This run uses the ASAP7 PDK with modified .lib files. The gates' delay, capacitance and power values were changed, so the results differ from those of the original ASAP7. The other PDK files (.lef, .gds, wire RC) are unchanged.

**config.mk**
```make
export PLATFORM = asap7
export DESIGN_NAME = registrador_multimodo
export DESIGN_NICKNAME = d
export VERILOG_FILES = /design/src/rtl/registrador_pkg.sv /design/src/rtl/celula_bit.sv /design/src/rtl/registrador_multimodo.sv
export SDC_FILE = /design/constraint.sdc
export NUM_CORES = 1
export LEC_CHECK = 0
export BUFFER_PORTS_ARGS = -buffer_cell BUFx2_ASAP7_75t_R
export CELL_PAD_IN_SITES_DETAIL_PLACEMENT = 0
export CELL_PAD_IN_SITES_GLOBAL_PLACEMENT = 1
export CORE_MARGIN = 1
export CORE_UTILIZATION = 45
export CORNER = TC
export CTS_BUF_LIST = BUFx4_ASAP7_75t_R
export DETAILED_ROUTE_END_ITERATION = 10
export GPL_TIMING_DRIVEN = 1
export HOLD_SLACK_MARGIN = 8.0
export MAX_ROUTING_LAYER = M5
export PLACE_DENSITY = 0.85
export RECOVER_POWER = 100
export SKIP_LAST_GASP = 1
export SLEW_MARGIN = 20
export SYNTH_ARGS = -nofsm -noshare
export SYNTH_HDL_FRONTEND = slang
export SYNTH_HIERARCHICAL = 1
export SYNTH_MINIMUM_KEEP_SIZE = 0
export SYNTH_SLANG_ARGS = --single-unit
export TC_NLDM_LIB_FILES = /design/modified/asap7sc7p5t_AO_RVT_TT_nldm_211120.lib /design/modified/asap7sc7p5t_INVBUF_RVT_TT_nldm_220122.lib /design/modified/asap7sc7p5t_OA_RVT_TT_nldm_211120.lib /design/modified/asap7sc7p5t_SIMPLE_RVT_TT_nldm_211120.lib /design/modified/asap7sc7p5t_SEQ_RVT_TT_nldm_220123.lib
```
**constraint.sdc**
```tcl
# times in ps, capacitances in fF
create_clock -name relogio -period 800 [get_ports relogio]
set_input_delay 160 -clock relogio [delete_from_list [all_inputs] [get_ports relogio]]
set_output_delay 160 -clock relogio [all_outputs]
set_load 0.5 [all_outputs]
```
**src/rtl/registrador_pkg.sv**
```systemverilog
// Opcode encodings shared by the multimode register and anything that drives its modo input.
package registrador_pkg;

    localparam int unsigned MODO_W = 3;

    localparam logic [MODO_W-1:0] MODO_HOLD = 3'b000;
    localparam logic [MODO_W-1:0] MODO_LOAD = 3'b001;
    localparam logic [MODO_W-1:0] MODO_INC  = 3'b010;
    localparam logic [MODO_W-1:0] MODO_DEC  = 3'b011;
    localparam logic [MODO_W-1:0] MODO_SHL  = 3'b100;
    localparam logic [MODO_W-1:0] MODO_SHR  = 3'b101;
    localparam logic [MODO_W-1:0] MODO_ROTL = 3'b110;
    localparam logic [MODO_W-1:0] MODO_CLR  = 3'b111;

endpackage

```
**src/rtl/celula_bit.sv**
```systemverilog
// One storage bit with asynchronous active-high reset to a per-bit value and an update enable.
module celula_bit #(
    parameter logic RESET_BIT = 1'b0
) (
    input  logic relogio,
    input  logic reinicia,
    input  logic habilita,
    input  logic d_i,
    output logic q_o
);

    logic q_q;

    always_ff @(posedge relogio or posedge reinicia) begin
        if (reinicia) begin
            q_q <= RESET_BIT;
        end else if (habilita) begin
            q_q <= d_i;
        end
    end

    assign q_o = q_q;

endmodule

```
**src/rtl/registrador_multimodo.sv**
```systemverilog
// WIDTH-bit register with load, count, shift and rotate ops selected by modo, plus a carry-out flag.
module registrador_multimodo
    import registrador_pkg::*;
#(
    parameter int unsigned      WIDTH       = 8,
    parameter logic [WIDTH-1:0] RESET_VALUE = '0,
    parameter int unsigned      STEP        = 1
) (
    input  logic              relogio,
    input  logic              reinicia,
    input  logic              habilita,
    input  logic [MODO_W-1:0] modo,
    input  logic [WIDTH-1:0]  dado,
    input  logic              entrada_serial,
    output logic [WIDTH-1:0]  resultado,
    output logic              transbordo,
    output logic              saida_serial,
    output logic              zero
);

    localparam logic [WIDTH-1:0] STEP_W = WIDTH'(STEP);

    logic [WIDTH-1:0] resultado_q, resultado_d;
    logic             transbordo_q, transbordo_d;
    logic [WIDTH:0]   soma;

    assign soma = {1'b0, resultado_q} + {1'b0, STEP_W};

    always_comb begin
        resultado_d  = resultado_q;
        transbordo_d = transbordo_q;
        case (modo)
            MODO_HOLD: ;
            MODO_LOAD: begin
                resultado_d  = dado;
                transbordo_d = 1'b0;
            end
            MODO_INC: begin
                resultado_d  = soma[WIDTH-1:0];
                transbordo_d = soma[WIDTH];
            end
            MODO_DEC: begin
                resultado_d  = resultado_q - STEP_W;
                transbordo_d = (resultado_q < STEP_W);
            end
            MODO_SHL: begin
                resultado_d  = {resultado_q[WIDTH-2:0], entrada_serial};
                transbordo_d = resultado_q[WIDTH-1];
            end
            MODO_SHR: begin
                resultado_d  = {entrada_serial, resultado_q[WIDTH-1:1]};
                transbordo_d = resultado_q[0];
            end
            MODO_ROTL: begin
                resultado_d  = {resultado_q[WIDTH-2:0], resultado_q[WIDTH-1]};
                transbordo_d = resultado_q[WIDTH-1];
            end
            MODO_CLR: begin
                resultado_d  = '0;
                transbordo_d = 1'b0;
            end
            default: ;
        endcase
    end

    // Each bit resets to its own slice of RESET_VALUE.
    for (genvar i = 0; i < WIDTH; i++) begin : g_bits
        celula_bit #(
            .RESET_BIT(RESET_VALUE[i])
        ) u_celula (
            .relogio (relogio),
            .reinicia(reinicia),
            .habilita(habilita),
            .d_i     (resultado_d[i]),
            .q_o     (resultado_q[i])
        );
    end

    always_ff @(posedge relogio or posedge reinicia) begin
        if (reinicia) begin
            transbordo_q <= 1'b0;
        end else if (habilita) begin
            transbordo_q <= transbordo_d;
        end
    end

    assign resultado    = resultado_q;
    assign transbordo   = transbordo_q;
    assign saida_serial = resultado_q[WIDTH-1];
    assign zero         = (resultado_q == '0);

endmodule

```
**asap7_excerpts/config.mk**
```make
# Excerpt of asap7/config.mk
# A value set with ?= is a default, which the design's own settings replace.
export DONT_USE_CELLS          = *x1p*_ASAP7* *xp*_ASAP7*
export DONT_USE_CELLS          += SDF* ICG*
export MIN_ROUTING_LAYER       ?= M2
export MIN_CLK_ROUTING_LAYER   ?= M4
export MAX_ROUTING_LAYER       ?= M7
```
**asap7_excerpts/tech.lef**
```lef
# Excerpt of asap7/lef/asap7_tech_1x_201209.lef
LAYER M1
  TYPE ROUTING ;
  DIRECTION VERTICAL ;
  PITCH 0.036 ;
  WIDTH 0.018 ;
END M1
LAYER M2
  TYPE ROUTING ;
  DIRECTION HORIZONTAL ;
  WIDTH 0.018 ;
  PITCH 0.045 0.036 ;
END M2
LAYER M3
  TYPE ROUTING ;
  DIRECTION VERTICAL ;
  PITCH 0.036 ;
  WIDTH 0.018 ;
END M3
LAYER M4
  TYPE ROUTING ;
  DIRECTION HORIZONTAL ;
  PITCH 0.048 ;
  WIDTH 0.024 ;
END M4
LAYER M5
  TYPE ROUTING ;
  DIRECTION VERTICAL ;
  PITCH 0.048 ;
  WIDTH 0.024 ;
END M5
LAYER M6
  TYPE ROUTING ;
  DIRECTION HORIZONTAL ;
  PITCH 0.064 ;
  WIDTH 0.032 ;
END M6
LAYER M7
  TYPE ROUTING ;
  DIRECTION VERTICAL ;
  PITCH 0.064 ;
  WIDTH 0.032 ;
  TYPE ROUTING ;
  DIRECTION VERTICAL ;
END M7
# Excerpt of asap7/lef/asap7sc7p5t_28_R_1x_220121a.lef
SITE asap7sc7p5t
  CLASS CORE ;
  SIZE 0.054 BY 0.270 ;
END asap7sc7p5t
```
**asap7_excerpts/setRC.tcl**
```tcl
# Excerpt of asap7/setRC.tcl
# Resistance in kohm and capacitance in fF, per um of wire. Final timing uses extracted values instead.
set_layer_rc -layer M2 -resistance 4.62311E-02 -capacitance 1.84542E-01
set_layer_rc -layer M3 -resistance 3.63251E-02 -capacitance 1.53955E-01
set_layer_rc -layer M4 -resistance 2.03083E-02 -capacitance 1.89434E-01
set_layer_rc -layer M5 -resistance 1.93005E-02 -capacitance 1.71593E-01
set_layer_rc -layer M6 -resistance 1.18619E-02 -capacitance 1.76146E-01
set_layer_rc -layer M7 -resistance 1.25311E-02 -capacitance 1.47030E-01
set_wire_rc -signal -resistance 3.23151E-02 -capacitance 1.73323E-01
set_wire_rc -clock -resistance 5.13971E-02 -capacitance 1.44549E-01
```
**asap7_excerpts/modified/cells.lib**
```liberty
/* Modified .lib (not the original ASAP7 values) */
/* Excerpt of the modified library that the flow read. It holds, for a selection of cell families,
   the type with the most total area after synthesis of run 1. Some cells of the worst setup path
   after layout of run 1 are included. Some of that path's arcs have their delay table, with only
   the index points near the path's slews and loads. Further tables are examples, with their first
   few index points only. Units and nominal conditions, the same in each file, are given once. Other
   cells, attributes and tables are omitted. */
/* /design/modified/asap7sc7p5t_AO_RVT_TT_nldm_211120.lib (modified) */
library (asap7sc7p5t_AO_RVT_TT_nldm_211120) {
  delay_model : table_lookup;
  capacitive_load_unit (1,ff);
  leakage_power_unit : "1pW";
  time_unit : "1ps";
  voltage_unit : "1V";
  nom_voltage : 0.7;
  lu_table_template (delay_template_7x7_x1) {
    variable_1 : input_net_transition;
    variable_2 : total_output_net_capacitance;
  }
  power_lut_template (power_template_7x7_x1) {
    variable_1 : input_transition_time;
    variable_2 : total_output_net_capacitance;
  }
  cell (AO21x1_ASAP7_75t_R) {
    area : 0.08748;
    leakage_power () {
      value : 209.906;
    }
    pin (Y) {
      direction : output;
      function : "(A1 * A2) + (B)";
      timing () {
        related_pin : "A1";
        timing_sense : positive_unate;
        timing_type : combinational;
        cell_rise (delay_template_7x7_x1) {
          index_1 ("5, 10, 20");
          index_2 ("0.72, 1.44, 2.88");
          values ( \
            "18.6796, 22.346, 29.0081", \
            "19.9208, 23.5854, 30.2414", \
            "22.2008, 25.8692, 32.5388" \
          );
        }
      }
      internal_power () {
        related_pin : "B";
        when : "(!A1 * !A2)";
        rise_power (power_template_7x7_x1) {
          index_1 ("5, 10, 20");
          index_2 ("0.72, 1.44");
          values ( \
            "0.131394, 0.136664", \
            "0.125986, 0.130958", \
            "0.120687, 0.124878" \
          );
        }
      }
    }
    pin (A1) {
      direction : input;
      capacitance : 0.556025;
    }
    pin (A2) {
      direction : input;
      capacitance : 0.57002;
    }
    pin (B) {
      direction : input;
      capacitance : 0.570737;
    }
  }
}
/* /design/modified/asap7sc7p5t_INVBUF_RVT_TT_nldm_220122.lib (modified) */
library (asap7sc7p5t_INVBUF_RVT_TT_nldm_211120) {
  lu_table_template (delay_template_7x7_x1) {
    variable_1 : input_net_transition;
    variable_2 : total_output_net_capacitance;
  }
  cell (BUFx2_ASAP7_75t_R) {
    area : 0.0729;
    leakage_power () {
      value : 357.436;
    }
    pin (Y) {
      direction : output;
      function : "A";
      timing () {
        related_pin : "A";
        timing_sense : positive_unate;
        timing_type : combinational;
        cell_rise (delay_template_7x7_x1) {
          index_1 ("20, 40");
          index_2 ("1.44, 2.88");
          values ( \
            "29.7583, 34.1901", \
            "37.023, 41.5936" \
          );
        }
      }
    }
    pin (A) {
      direction : input;
      capacitance : 0.737305;
    }
  }
  cell (INVx1_ASAP7_75t_R) {
    area : 0.04374;
    leakage_power () {
      value : 97.2017;
    }
    pin (Y) {
      direction : output;
      function : "!A";
      timing () {
        related_pin : "A";
        timing_sense : negative_unate;
        timing_type : combinational;
        cell_fall (delay_template_7x7_x1) {
          index_1 ("20, 40, 80");
          index_2 ("5.76, 11.52");
          values ( \
            "25.7582, 43.1511", \
            "32.5956, 49.8992", \
            "43.8425, 63.2737" \
          );
        }
      }
    }
    pin (A) {
      direction : input;
      capacitance : 0.712917;
    }
  }
}
/* /design/modified/asap7sc7p5t_OA_RVT_TT_nldm_211120.lib (modified) */
library (asap7sc7p5t_OA_RVT_TT_nldm_211120) {
  lu_table_template (delay_template_7x7_x1) {
    variable_1 : input_net_transition;
    variable_2 : total_output_net_capacitance;
  }
  cell (OA21x2_ASAP7_75t_R) {
    area : 0.10206;
    leakage_power () {
      value : 387.652;
    }
    pin (Y) {
      direction : output;
      function : "(A1 * B) + (A2 * B)";
      timing () {
        related_pin : "A1";
        timing_sense : positive_unate;
        timing_type : combinational;
        cell_rise (delay_template_7x7_x1) {
          index_1 ("5, 10, 20");
          index_2 ("1.44, 2.88, 5.76");
          values ( \
            "18.7211, 21.9943, 27.6755", \
            "20.0709, 23.3419, 29.0161", \
            "23.009, 26.2303, 31.9145" \
          );
        }
      }
    }
    pin (A1) {
      direction : input;
      capacitance : 0.665621;
    }
    pin (A2) {
      direction : input;
      capacitance : 0.701869;
    }
    pin (B) {
      direction : input;
      capacitance : 0.687185;
    }
  }
}
/* /design/modified/asap7sc7p5t_SIMPLE_RVT_TT_nldm_211120.lib (modified) */
library (asap7sc7p5t_SIMPLE_RVT_TT_nldm_211120) {
  lu_table_template (delay_template_7x7_x1) {
    variable_1 : input_net_transition;
    variable_2 : total_output_net_capacitance;
  }
  power_lut_template (power_template_7x7_x1) {
    variable_1 : input_transition_time;
    variable_2 : total_output_net_capacitance;
  }
  cell (AND2x2_ASAP7_75t_R) {
    area : 0.08748;
    leakage_power () {
      value : 311.555;
    }
    pin (Y) {
      direction : output;
      function : "(A * B)";
      timing () {
        related_pin : "A";
        timing_sense : positive_unate;
        timing_type : combinational;
        cell_rise (delay_template_7x7_x1) {
          index_1 ("5, 10");
          index_2 ("1.44, 2.88");
          values ( \
            "25.9005, 30.6765", \
            "27.515, 32.2766" \
          );
        }
      }
    }
    pin (A) {
      direction : input;
      capacitance : 0.642824;
    }
    pin (B) {
      direction : input;
      capacitance : 0.700008;
    }
  }
  cell (NAND2x1_ASAP7_75t_R) {
    area : 0.08748;
    leakage_power () {
      value : 231.738;
    }
    pin (Y) {
      direction : output;
      function : "(!A) + (!B)";
      timing () {
        related_pin : "A";
        timing_sense : negative_unate;
        timing_type : combinational;
        cell_rise (delay_template_7x7_x1) {
          index_1 ("5, 10, 20");
          index_2 ("0.72, 1.44");
          values ( \
            "8.30168, 10.673", \
            "9.674, 12.1232", \
            "12.6006, 15.0036" \
          );
        }
      }
    }
    pin (A) {
      direction : input;
      capacitance : 1.19812;
    }
    pin (B) {
      direction : input;
      capacitance : 1.1983;
    }
  }
  cell (NOR2x1_ASAP7_75t_R) {
    area : 0.08748;
    leakage_power () {
      value : 168.229;
    }
    pin (Y) {
      direction : output;
      function : "(!A * !B)";
      timing () {
        related_pin : "B";
        timing_sense : negative_unate;
        timing_type : combinational;
        cell_rise (delay_template_7x7_x1) {
          index_1 ("20, 40, 80");
          index_2 ("0.72, 1.44, 2.88");
          values ( \
            "10.559, 13.6097, 18.5958", \
            "13.481, 17.556, 23.9601", \
            "17.1143, 22.6679, 31.2187" \
          );
        }
      }
      internal_power () {
        related_pin : "B";
        rise_power (power_template_7x7_x1) {
          index_1 ("5, 10, 20");
          index_2 ("0.72, 1.44");
          values ( \
            "0.221239, 0.225574", \
            "0.214224, 0.220896", \
            "0.209408, 0.212964" \
          );
        }
      }
    }
    pin (A) {
      direction : input;
      capacitance : 1.0314;
    }
    pin (B) {
      direction : input;
      capacitance : 1.0477;
    }
  }
  cell (OR4x2_ASAP7_75t_R) {
    area : 0.11664;
    leakage_power () {
      value : 336.26;
    }
    pin (Y) {
      direction : output;
      function : "(A) + (B) + (C) + (D)";
      timing () {
        related_pin : "D";
        timing_sense : positive_unate;
        timing_type : combinational;
        cell_fall (delay_template_7x7_x1) {
          index_1 ("20, 40, 80");
          index_2 ("1.44, 2.88");
          values ( \
            "70.102, 76.92", \
            "74.9776, 81.8133", \
            "83.0854, 90.0505" \
          );
        }
      }
    }
    pin (A) {
      direction : input;
      capacitance : 0.576424;
    }
    pin (B) {
      direction : input;
      capacitance : 0.53503;
    }
    pin (C) {
      direction : input;
      capacitance : 0.531874;
    }
    pin (D) {
      direction : input;
      capacitance : 0.548766;
    }
  }
  cell (TIEHIx1_ASAP7_75t_R) {
    area : 0.04374;
    leakage_power () {
      value : 1.27141;
    }
    pin (H) {
      direction : output;
      function : "1";
    }
  }
  cell (XNOR2x2_ASAP7_75t_R) {
    area : 0.16038;
    leakage_power () {
      value : 487.266;
    }
    pin (Y) {
      direction : output;
      function : "(A * B) + (!A * !B)";
      timing () {
        related_pin : "A";
        timing_sense : positive_unate;
        timing_type : combinational;
        when : "B";
        cell_rise (delay_template_7x7_x1) {
          index_1 ("5, 10, 20");
          index_2 ("1.44, 2.88, 5.76");
          values ( \
            "31.9521, 37.3444, 46.6048", \
            "33.6367, 39.0284, 48.2907", \
            "36.917, 42.2908, 51.5186" \
          );
        }
      }
    }
    pin (A) {
      direction : input;
      capacitance : 0.924022;
    }
    pin (B) {
      direction : input;
      capacitance : 0.893331;
    }
  }
}
/* /design/modified/asap7sc7p5t_SEQ_RVT_TT_nldm_220123.lib (modified) */
library (asap7sc7p5t_SEQ_RVT_TT_nldm_220123) {
  lu_table_template (delay_template_7x7) {
    variable_1 : input_net_transition;
    variable_2 : total_output_net_capacitance;
  }
  power_lut_template (passive_power_template_7x1) {
    variable_1 : input_transition_time;
  }
  cell (DFFASRHQNx1_ASAP7_75t_R) {
    area : 0.37908;
    leakage_power () {
      value : 551.14;
    }
    pin (QN) {
      direction : output;
      function : "IQN";
      timing () {
        related_pin : "CLK";
        timing_sense : non_unate;
        timing_type : rising_edge;
        cell_rise (delay_template_7x7) {
          index_1 ("10, 20, 40");
          index_2 ("1.44, 2.88");
          values ( \
            "60.5234, 69.3996", \
            "64.031, 72.8977", \
            "69.8168, 78.6947" \
          );
        }
      }
    }
    pin (CLK) {
      direction : input;
      capacitance : 0.476786;
      internal_power () {
        when : "(!D * !RESETN * !SETN * !QN)";
        rise_power (passive_power_template_7x1) {
          index_1 ("5, 10");
          values ( \
            "0.280365, 0.277313" \
          );
        }
      }
    }
    pin (D) {
      direction : input;
      capacitance : 0.578529;
    }
    pin (RESETN) {
      direction : input;
      capacitance : 0.761984;
    }
    pin (SETN) {
      direction : input;
      capacitance : 1.11183;
    }
    ff (IQN,IQNN) {
      clear : "!SETN";
      clocked_on : "CLK";
      next_state : "!D";
      preset : "!RESETN";
    }
  }
}
```
The following results are with the modified .lib, not the original.
Word level (Yosys, flattened, before mapping)
Cells that the tools add are included.
- register bits after elaboration: 9
- RAM bits: 0
- memory bits (read-only): 0
- memories kept: 0
- bits of input ports: 15
- latch bits: 0
- word-level logic and storage cells: 28
- $lt $le $gt $ge: 1
- add/subtract/negate cells: 2
- equality and inequality tests: 7
- reductions and logical operators: 7
- muxes and demuxes: 2
- divide/modulo/power cells: 0
- shift operators: 0
- $mul: 0
- bitwise operators: 0
- operator list (operator ; count):
    $pmux W8 S7 ; 1
    $eq A3 B3 Y1 const B ; 4
    $add A8 B1 Y9 const B ; 1
    $logic_not A8 Y1 ; 1
    $lt A8 B1 Y1 const B ; 1
    $sub A8 B1 Y8 const B ; 1
    $reduce_bool A7 Y1 ; 1
    $eq A3 B2 Y1 const B ; 2
    $pmux W1 S5 ; 1
    $reduce_bool A5 Y1 ; 1
    $reduce_and A2 Y1 ; 2
    $reduce_or A2 Y1 ; 2
    $eq A3 B1 Y1 const B ; 1

Longest topological paths before layout
Gate-level depths: netlist of run 1.
- depth after elaboration: 4
- gate-level depth with buffers: 8
- mapped depth without buffers: 7

By module
Netlist of run 1, hierarchy kept.
- modules (own cells, without submodules) (module ; area an instance (µm²) ; instances ; cells each):
    registrador_multimodo ; 10.920 ; 1 ; 107
    celula_bit ; 0.700 ; 8 ; 6

Worst setup path after synthesis of run 1
Ideal clock, no wire load.
- path kind: register to output
- start point: register g_bits[3].u_celula.q_q
- end point: output port zero
- arrival: 271.0 ps
- stages on the path, launching flop included: 5
- slack: 369.0 ps
- required time: 640.0 ps
- cell sequence: DFFASRHQNx1 -> INVx1 -> OR4x2 -> OR4x2 -> NOR2x1
- longest elaborated chain between the ends: 1
- RTL lines (what ; line ; source):
    from (decl) ; celula_bit.sv:12 ; logic q_q;
    from (signal assigned) ; celula_bit.sv:18 ; q_q <= d_i;
    $logic_not A8 Y1 ; registrador_multimodo.sv:90 ; assign zero = (resultado_q == '0);
    to (decl) ; registrador_multimodo.sv:18 ; output logic zero
Every way passes these cells.

Worst setup path in the final report of run 1
- start point: register g_bits[0].u_celula.q_q
- end point: output port zero
- longest elaborated chain between the ends: 1
- RTL lines (what ; line):
    from (decl) ; celula_bit.sv:12
    from (signal assigned) ; celula_bit.sv:18
    $logic_not A8 Y1 ; registrador_multimodo.sv:90
Every way passes these cells.

Cells and area after synthesis of run 1, for the excerpt's cell types
- instances and area (cell type ; count ; area of all instances (µm²)):
    DFFASRHQNx1 ; 9 ; 3.412
    AO21x1 ; 15 ; 1.312
    NOR2x1 ; 15 ; 1.312
    INVx1 ; 27 ; 1.181
    OA21x2 ; 11 ; 1.123
    AND2x2 ; 10 ; 0.875
    XNOR2x2 ; 4 ; 0.642
    NAND2x1 ; 6 ; 0.525
    BUFx2 ; 7 ; 0.510
    TIEHIx1 ; 9 ; 0.394
    OR4x2 ; 2 ; 0.233
    types not in the excerpt (13) ; 40 ; 5.001
    all cells ; 155 ; 16.519

Worst setup path after layout of run 1, arc by arc
Extracted parasitics: loads include the wires, and delays are computed at the effective capacitance, not at the whole load.
- path kind: register to output
- clock arrival at the launching flip-flop: 66.0 ps
- arc by arc (cell type ; timing arc ; edge in and out ; input wire delay (ps) ; input transition (ps) ; load (fF) ; arc delay (ps) ; arrival at the output (ps)):
    DFFASRHQNx1 ; CLK to QN ; rise to rise ; 0.0 ; 19.8 ; 1.88 ; 66.6 ; 132.5
    INVx1 ; A to Y ; rise to fall ; 0.1 ; 31.9 ; 10.37 ; 42.6 ; 175.3
    OR4x2 ; B to Y ; fall to fall ; 2.0 ; 73.3 ; 4.32 ; 96.4 ; 273.6
    OR4x2 ; D to Y ; fall to fall ; 0.6 ; 42.8 ; 2.61 ; 81.0 ; 355.2
    NOR2x1 ; B to Y ; fall to rise ; 0.2 ; 32.1 ; 1.34 ; 15.4 ; 370.8
    BUFx2 ; A to Y ; rise to rise ; 0.1 ; 20.7 ; 0.69 ; 27.7 ; 398.6
- arrival: 398.7 ps
- required time: 640.0 ps
- slack: 241.3 ps

The following results are with the modified .lib, not the original.
==> run metrics, run 1 <==
core region area 35.6 µm²; count of nets after finishing 193; post-synth net total 170; Max-Cap Viols 0; number of failing hold endpoints at the final stage 0; data required time at the worst endpoint 640 ps; CP Launch Type flop; CTS root buffer BUFx4_ASAP7_75t_R; nature of the critical path endpoint output pin; Top-Level Pins 26; kind of critical path flop to output pin; source-to-sink clock delay at the later pin of the worst-skew pair 67 ps; global-route track usage on M4 0.0113; cell types with the highest counts after synthesis INVx1_ASAP7_75t_R, AO21x1_ASAP7_75t_R, NOR2x1_ASAP7_75t_R; data arrival time of the critical path 399 ps; busiest metal layer after global routing M2; largest buffer count on any clock path 2; Mapped Avg Cell Area 0.107 µm²; die height 8.06 µm; sequential share of the synthesized area 0.207; top fanout value on the critical path 13; HPWL after detailed placement 271 µm; Hold/Removal Path Class flop to flop; antenna cells 0; number of standard cells after synthesis 155; GR M3 Demand/Resource 0.140; horizontal extent of the die 8.06 µm; cell accounting for the most synthesized area DFFASRHQNx1_ASAP7_75t_R; Total Routed Length 357 µm; GR Layer Usage M2 0.163; vias in the first global route 1336; netlist area before placement 16.5 µm²; register bit total from synthesis 9; PwrDens 3660 nW/µm²; clock tree from TritonCTS built; clock transition at the registers of the reported paths 20 ps; via count 1411; fraction of layout cells with a size suffix above 1 0.395; wire length of the first global-routing pass 606 µm; non-filler cells, final 221; overflow left after global routing 0; period utilisation layout 0.698; area of all placed cells without fillers 19.5 µm²; row cnt 22; VDD IR-drop max 0.000852 V; Max Transition Viols Final 0; Detail Route Antenna Nets 0; routed len/inst 1.62 µm; relative area change from synthesis to final layout 17.8%; 1st-pass router iterations 4; asr flop ratio synth 1.00; clock sink count 9; final critical-path required period 559 ps; H-Tree Level Count 1; PortBufs 25; Static Leak 0.0285 µW; Distinct cells, synth 24; placed cell count 217; Main synth FF type DFFASRHQNx1_ASAP7_75t_R; detailed-route vias per instance 6.38; most area-consuming cells after synthesis DFFASRHQNx1_ASAP7_75t_R, AO21x1_ASAP7_75t_R, AO221x1_ASAP7_75t_R; share of the core filled with cells 0.547; largest net degree at the start of global routing 19; worst slew margin relative to its limit 0.655; number of buffers inserted for hold repair after clock tree synthesis 0; post-CTS setup repair buffer count 0; run status completed; setup tns final 0 ps; share of the synthesized area in the top cell type 0.207; Resized cells post-CTS 0; GRT Resource Usage Total 0.0915; die outline area 64.9 µm²; Syn. warnings 40; pin slew with the least headroom to its limit 110 ps; count of endpoints failing setup in the final report 0; most common cell in the netlist INVx1_ASAP7_75t_R; f_max 1790 MHz; number of design rule violations left after detail routing 0; clock buffer count from CTS 3; violation count after the first detailed-route iteration 61; clock tree skew after final layout 2.46 ps; Final GP Congestion 0.517; cell area after placement 19.1 µm²; initial core utilization 0.464; unrepaired setup endpoints after global routing false
-- metal layers --
metal / wire (µm) / up-vias
M7: 0 / -
M6: 0 / 0
M5: 13 / 0
M4: 19 / 18
M3: 175 / 59
M2: 148 / 770
M1: - / 564
-- where the power goes --
part | internal (µW) | switching (µW)
Clock | 6.88 | 5.44
Combinational | 23.0 | 19.8
Sequential | 14.2 | 1.80
Total | 44.0 | 27.1
-- flip-flops by register name (all words and copies together), names as in the netlist --
| register | cells |
|---|---|
| g_bits.u_celula/q_o | 8 |
| transbordo | 1 |
-- worst paths after layout --
| check | to | cells past startpoint | startpoint | slack (ps) |
|---|---|---|---|---|
| setup / recovery | zero | 5 | g_bits[0].u_celula/q_o | 241 |
| min in group asynchronous | g_bits[5].u_celula/q_o | 2 | reinicia | 110 |
| hold reg to reg | g_bits[1].u_celula/q_o | 2 | g_bits[1].u_celula/q_o | 82 |
| max in group asynchronous | g_bits[0].u_celula/q_o | 2 | reinicia | 670 |
| hold / removal | g_bits[1].u_celula/q_o | 2 | g_bits[1].u_celula/q_o | 82 |
| setup reg to reg | g_bits[7].u_celula/q_o | 6 | g_bits[0].u_celula/q_o | 399 |
-- per-stage QoR --
stage / hold slack, ps / setup WS (ps) / power [µW]
2_1_floorplan: 78.0 / 369 / 51.9
5_1_grt: 83.8 / 232 / 73.8
3_5_place_dp: 81.6 / 317 / 59.0
3_3_place_gp: 81.8 / 323 / 58.7
6_report: 82.2 / 241 / 71.2
4_1_cts: 81.8 / 243 / 71.4
-- logic make-up after synthesis --
kind of cell	share of synthesized area
AOI/OAI and AO/OA	0.370
xor gates and xnor gates	0.0688
buffers and inverters	0.102
DFF	0.207
other	0.0238
and+or+nand+nor	0.229
-- placed cells by master, fill, tap and decap left out, types with 3 or more instances in the layout --
cell	n
AO21x1_ASAP7_75t_R	15
XNOR2x2_ASAP7_75t_R	4
NOR2x1_ASAP7_75t_R	15
AO21x2_ASAP7_75t_R	8
INVx1_ASAP7_75t_R	28
AO221x1_ASAP7_75t_R	9
AND3x1_ASAP7_75t_R	5
BUFx4_ASAP7_75t_R	3
OA21x2_ASAP7_75t_R	11
AND2x2_ASAP7_75t_R	10
TIEHIx1_ASAP7_75t_R	9
NAND2x1_ASAP7_75t_R	6
BUFx2_ASAP7_75t_R	25
AO32x1_ASAP7_75t_R	4
DFFASRHQNx1_ASAP7_75t_R	9
-- critical path, cell delays in order, from the launching register on --
cell,delay (ps)
DFFASRHQNx1_ASAP7_75t_R,67
INVx1_ASAP7_75t_R,43
OR4x2_ASAP7_75t_R,96
OR4x2_ASAP7_75t_R,81
NOR2x1_ASAP7_75t_R,15
BUFx2_ASAP7_75t_R,28
-- layout make-up --
type,count,area (µm²)
fillers,233,16.1
multi-input cells,103,11.0
flip-flops and latches,9,3.41
repair buffers,25,1.82
well taps,44,1.28
inverters,27,1.18
tie cells,9,0.394
clock buffers,3,0.306
clock inverters,1,0.0437
(Power assumes the default switching activity.)
==> run 2, diff against run 1 <==
--- a/config.mk
+++ b/config.mk
@@ -9,14 +9,14 @@
 export CELL_PAD_IN_SITES_DETAIL_PLACEMENT = 0
 export CELL_PAD_IN_SITES_GLOBAL_PLACEMENT = 1
 export CORE_MARGIN = 1
-export CORE_UTILIZATION = 45
+export CORE_UTILIZATION = 39
 export CORNER = TC
 export CTS_BUF_LIST = BUFx4_ASAP7_75t_R
 export DETAILED_ROUTE_END_ITERATION = 10
 export GPL_TIMING_DRIVEN = 1
 export HOLD_SLACK_MARGIN = 8.0
 export MAX_ROUTING_LAYER = M5
-export PLACE_DENSITY = 0.85
+export PLACE_DENSITY = 0.78
 export RECOVER_POWER = 100
 export SKIP_LAST_GASP = 1
 export SLEW_MARGIN = 20
==> constraint.sdc (replaced) <==
# times in ps, capacitances in fF
create_clock -name relogio -period 460 [get_ports relogio]
set_input_delay 92 -clock relogio [delete_from_list [all_inputs] [get_ports relogio]]
set_output_delay 92 -clock relogio [all_outputs]
set_load 0.5 [all_outputs]
The following results are with the modified .lib, not the original.
==> run 2 against run 1 <==
First-iteration DRC count shrank 38%; sequential power grew 74%; critical path depth is the same; worst setup slack lost 230 ps; combinational power grew 80%; global-route usage shrank 0.42 points; cell count grew 2.7%; utilization shrank 5.4 points; worst hold slack lost 40 ps; via count grew 0.99%; final area grew 1.9%; critical endpoint unchanged; largest cell class unchanged.
==> run metrics, run 2 (synthesized netlist as in run 1, its figures left out) <==
setup tns final 0 ps; source-to-sink clock delay at the later pin of the worst-skew pair 66 ps; data arrival time of the critical path 356 ps; antenna cells 0; cell area after placement 19.5 µm²; clock tree skew after final layout 2.45 ps; clock buffer count from CTS 3; largest net degree at the start of global routing 19; number of flip-flops in the largest register 8; horizontal extent of the die 8.51 µm; data required time at the worst endpoint 368 ps; count of endpoints failing setup in the final report 0; pin slew with the least headroom to its limit 106 ps; number of buffers inserted for hold repair after clock tree synthesis 0; CP Launch Type flop; clock tree from TritonCTS built; HPWL after detailed placement 284 µm; PwrDens 6360 nW/µm²; die outline area 72.4 µm²; violation count after the first detailed-route iteration 38; overflow left after global routing 0; Hold/Removal Path Class input port to asynchronous set/reset pin; Top-Level Pins 26; via count 1425; worst hold margin 42.2 ps; clock sink count 9; routed wire length on M4 22 µm; unrepaired setup endpoints after global routing false; CTS root buffer BUFx4_ASAP7_75t_R; Total Routed Length 356 µm; detailed-route vias per instance 6.28; 1st-pass router iterations 4; Max Transition Viols Final 0; routed len/inst 1.57 µm; fraction of layout cells with a size suffix above 1 0.414; Static Leak 0.0294 µW; post-CTS setup repair buffer count 0; f_max 2230 MHz; initial core utilization 0.411; post-route M2 wirelength 156 µm; largest buffer count on any clock path 2; number of failing hold endpoints at the final stage 0; GRT Resource Usage Total 0.0873; final critical-path required period 448 ps; vias in the first global route 1381; number of design rule violations left after detail routing 0; share of the core filled with cells 0.493; top fanout value on the critical path 5; worst slew margin relative to its limit 0.669; total chip power 126 µW; leading cell types in the layout, fill and taps excluded BUFx2_ASAP7_75t_R, INVx1_ASAP7_75t_R, NOR2x1_ASAP7_75t_R, AO21x1_ASAP7_75t_R, OA21x2_ASAP7_75t_R; most common cell after layout, fill and taps aside BUFx2_ASAP7_75t_R; area of all placed cells without fillers 19.8 µm²; VDD IR-drop max 0.00164 V; nature of the critical path endpoint output pin; count of nets after finishing 197; M3 WL 163 µm; wire length of the first global-routing pass 614 µm; core region area 40.2 µm²; Max-Cap Viols 0; kind of critical path flop to output pin; Resized cells post-CTS 0; clock transition at the registers of the reported paths 20 ps; Detail Route Antenna Nets 0; Layout fillers 255; period utilisation layout 0.974; die height 8.51 µm; row cnt 23; relative area change from synthesis to final layout 20.0%; run status completed; PortBufs 25; Final GP Congestion 0.505; H-Tree Level Count 1
## run 2: cell count changes in the layout (fill, tap and decap cells not counted), sizes merged
| cell | before | now |
|---|---|---|
| BUF | 28 | 32 |
## run 2: per-layer routing
metal  share of wire  vias up  global-route usage
M5             0.037        0              0.0269
M7                 0        -                   -
M4             0.062       10              0.0107
M2              0.44      778               0.166
M3              0.46       66               0.124
M6                 0        0                   -
M1                 -      571                   -
## run 2: final cells by class
type	instances	area [µm²]	area share
clock buffer	3	0.306	0.0154
clock inverter	1	0.0583	0.00294
inverter	27	1.18	0.0596
multi-input combinational	103	11.0	0.556
sequential	9	3.41	0.172
tap	46	1.34	0.0676
tie	9	0.394	0.0199
timing repair buffer	29	2.11	0.107
## run 2: stage by stage
stage               instances  setup slack, ps
global placement          223             77.6
finish                    227             11.8
global route              227             2.97
CTS                       227             9.60
floorplan                 155             89.1
detailed placement        223             72.9
## run 2: path summary, 6_finish.rpt
kind	start	to	slack, ps	cells after the start
min in group relogio	g_bits[0].u_celula/q_o	g_bits[0].u_celula/q_o	82	2
worst min register to register	g_bits[0].u_celula/q_o	g_bits[0].u_celula/q_o	82	2
worst min-delay path	reinicia	transbordo	42	2
max in group asynchronous	reinicia	g_bits[2].u_celula/q_o	397	2
worst max register to register	g_bits[0].u_celula/q_o	g_bits[7].u_celula/q_o	73	7
worst max-delay path	g_bits[3].u_celula/q_o	zero	12	5
## run 2: power by group
part / total (µW) / leakage, µW / internal [µW] / switching [µW]
registers: 27.9 / 0.00282 / 24.7 / 3.20
clock network: 21.2 / 0.00104 / 12.1 / 9.09
logic: 77.1 / 0.0255 / 41.6 / 35.5
total: 126 / 0.0294 / 78.4 / 47.8
## run 2: worst max-delay path, cell delays in order, from the launching register on
cell and delay [ps]:
DFFASRHQNx1_ASAP7_75t_R 67, INVx1_ASAP7_75t_R 15, OR4x2_ASAP7_75t_R 83, OR4x2_ASAP7_75t_R 81, NOR2x1_ASAP7_75t_R 15, BUFx2_ASAP7_75t_R 28
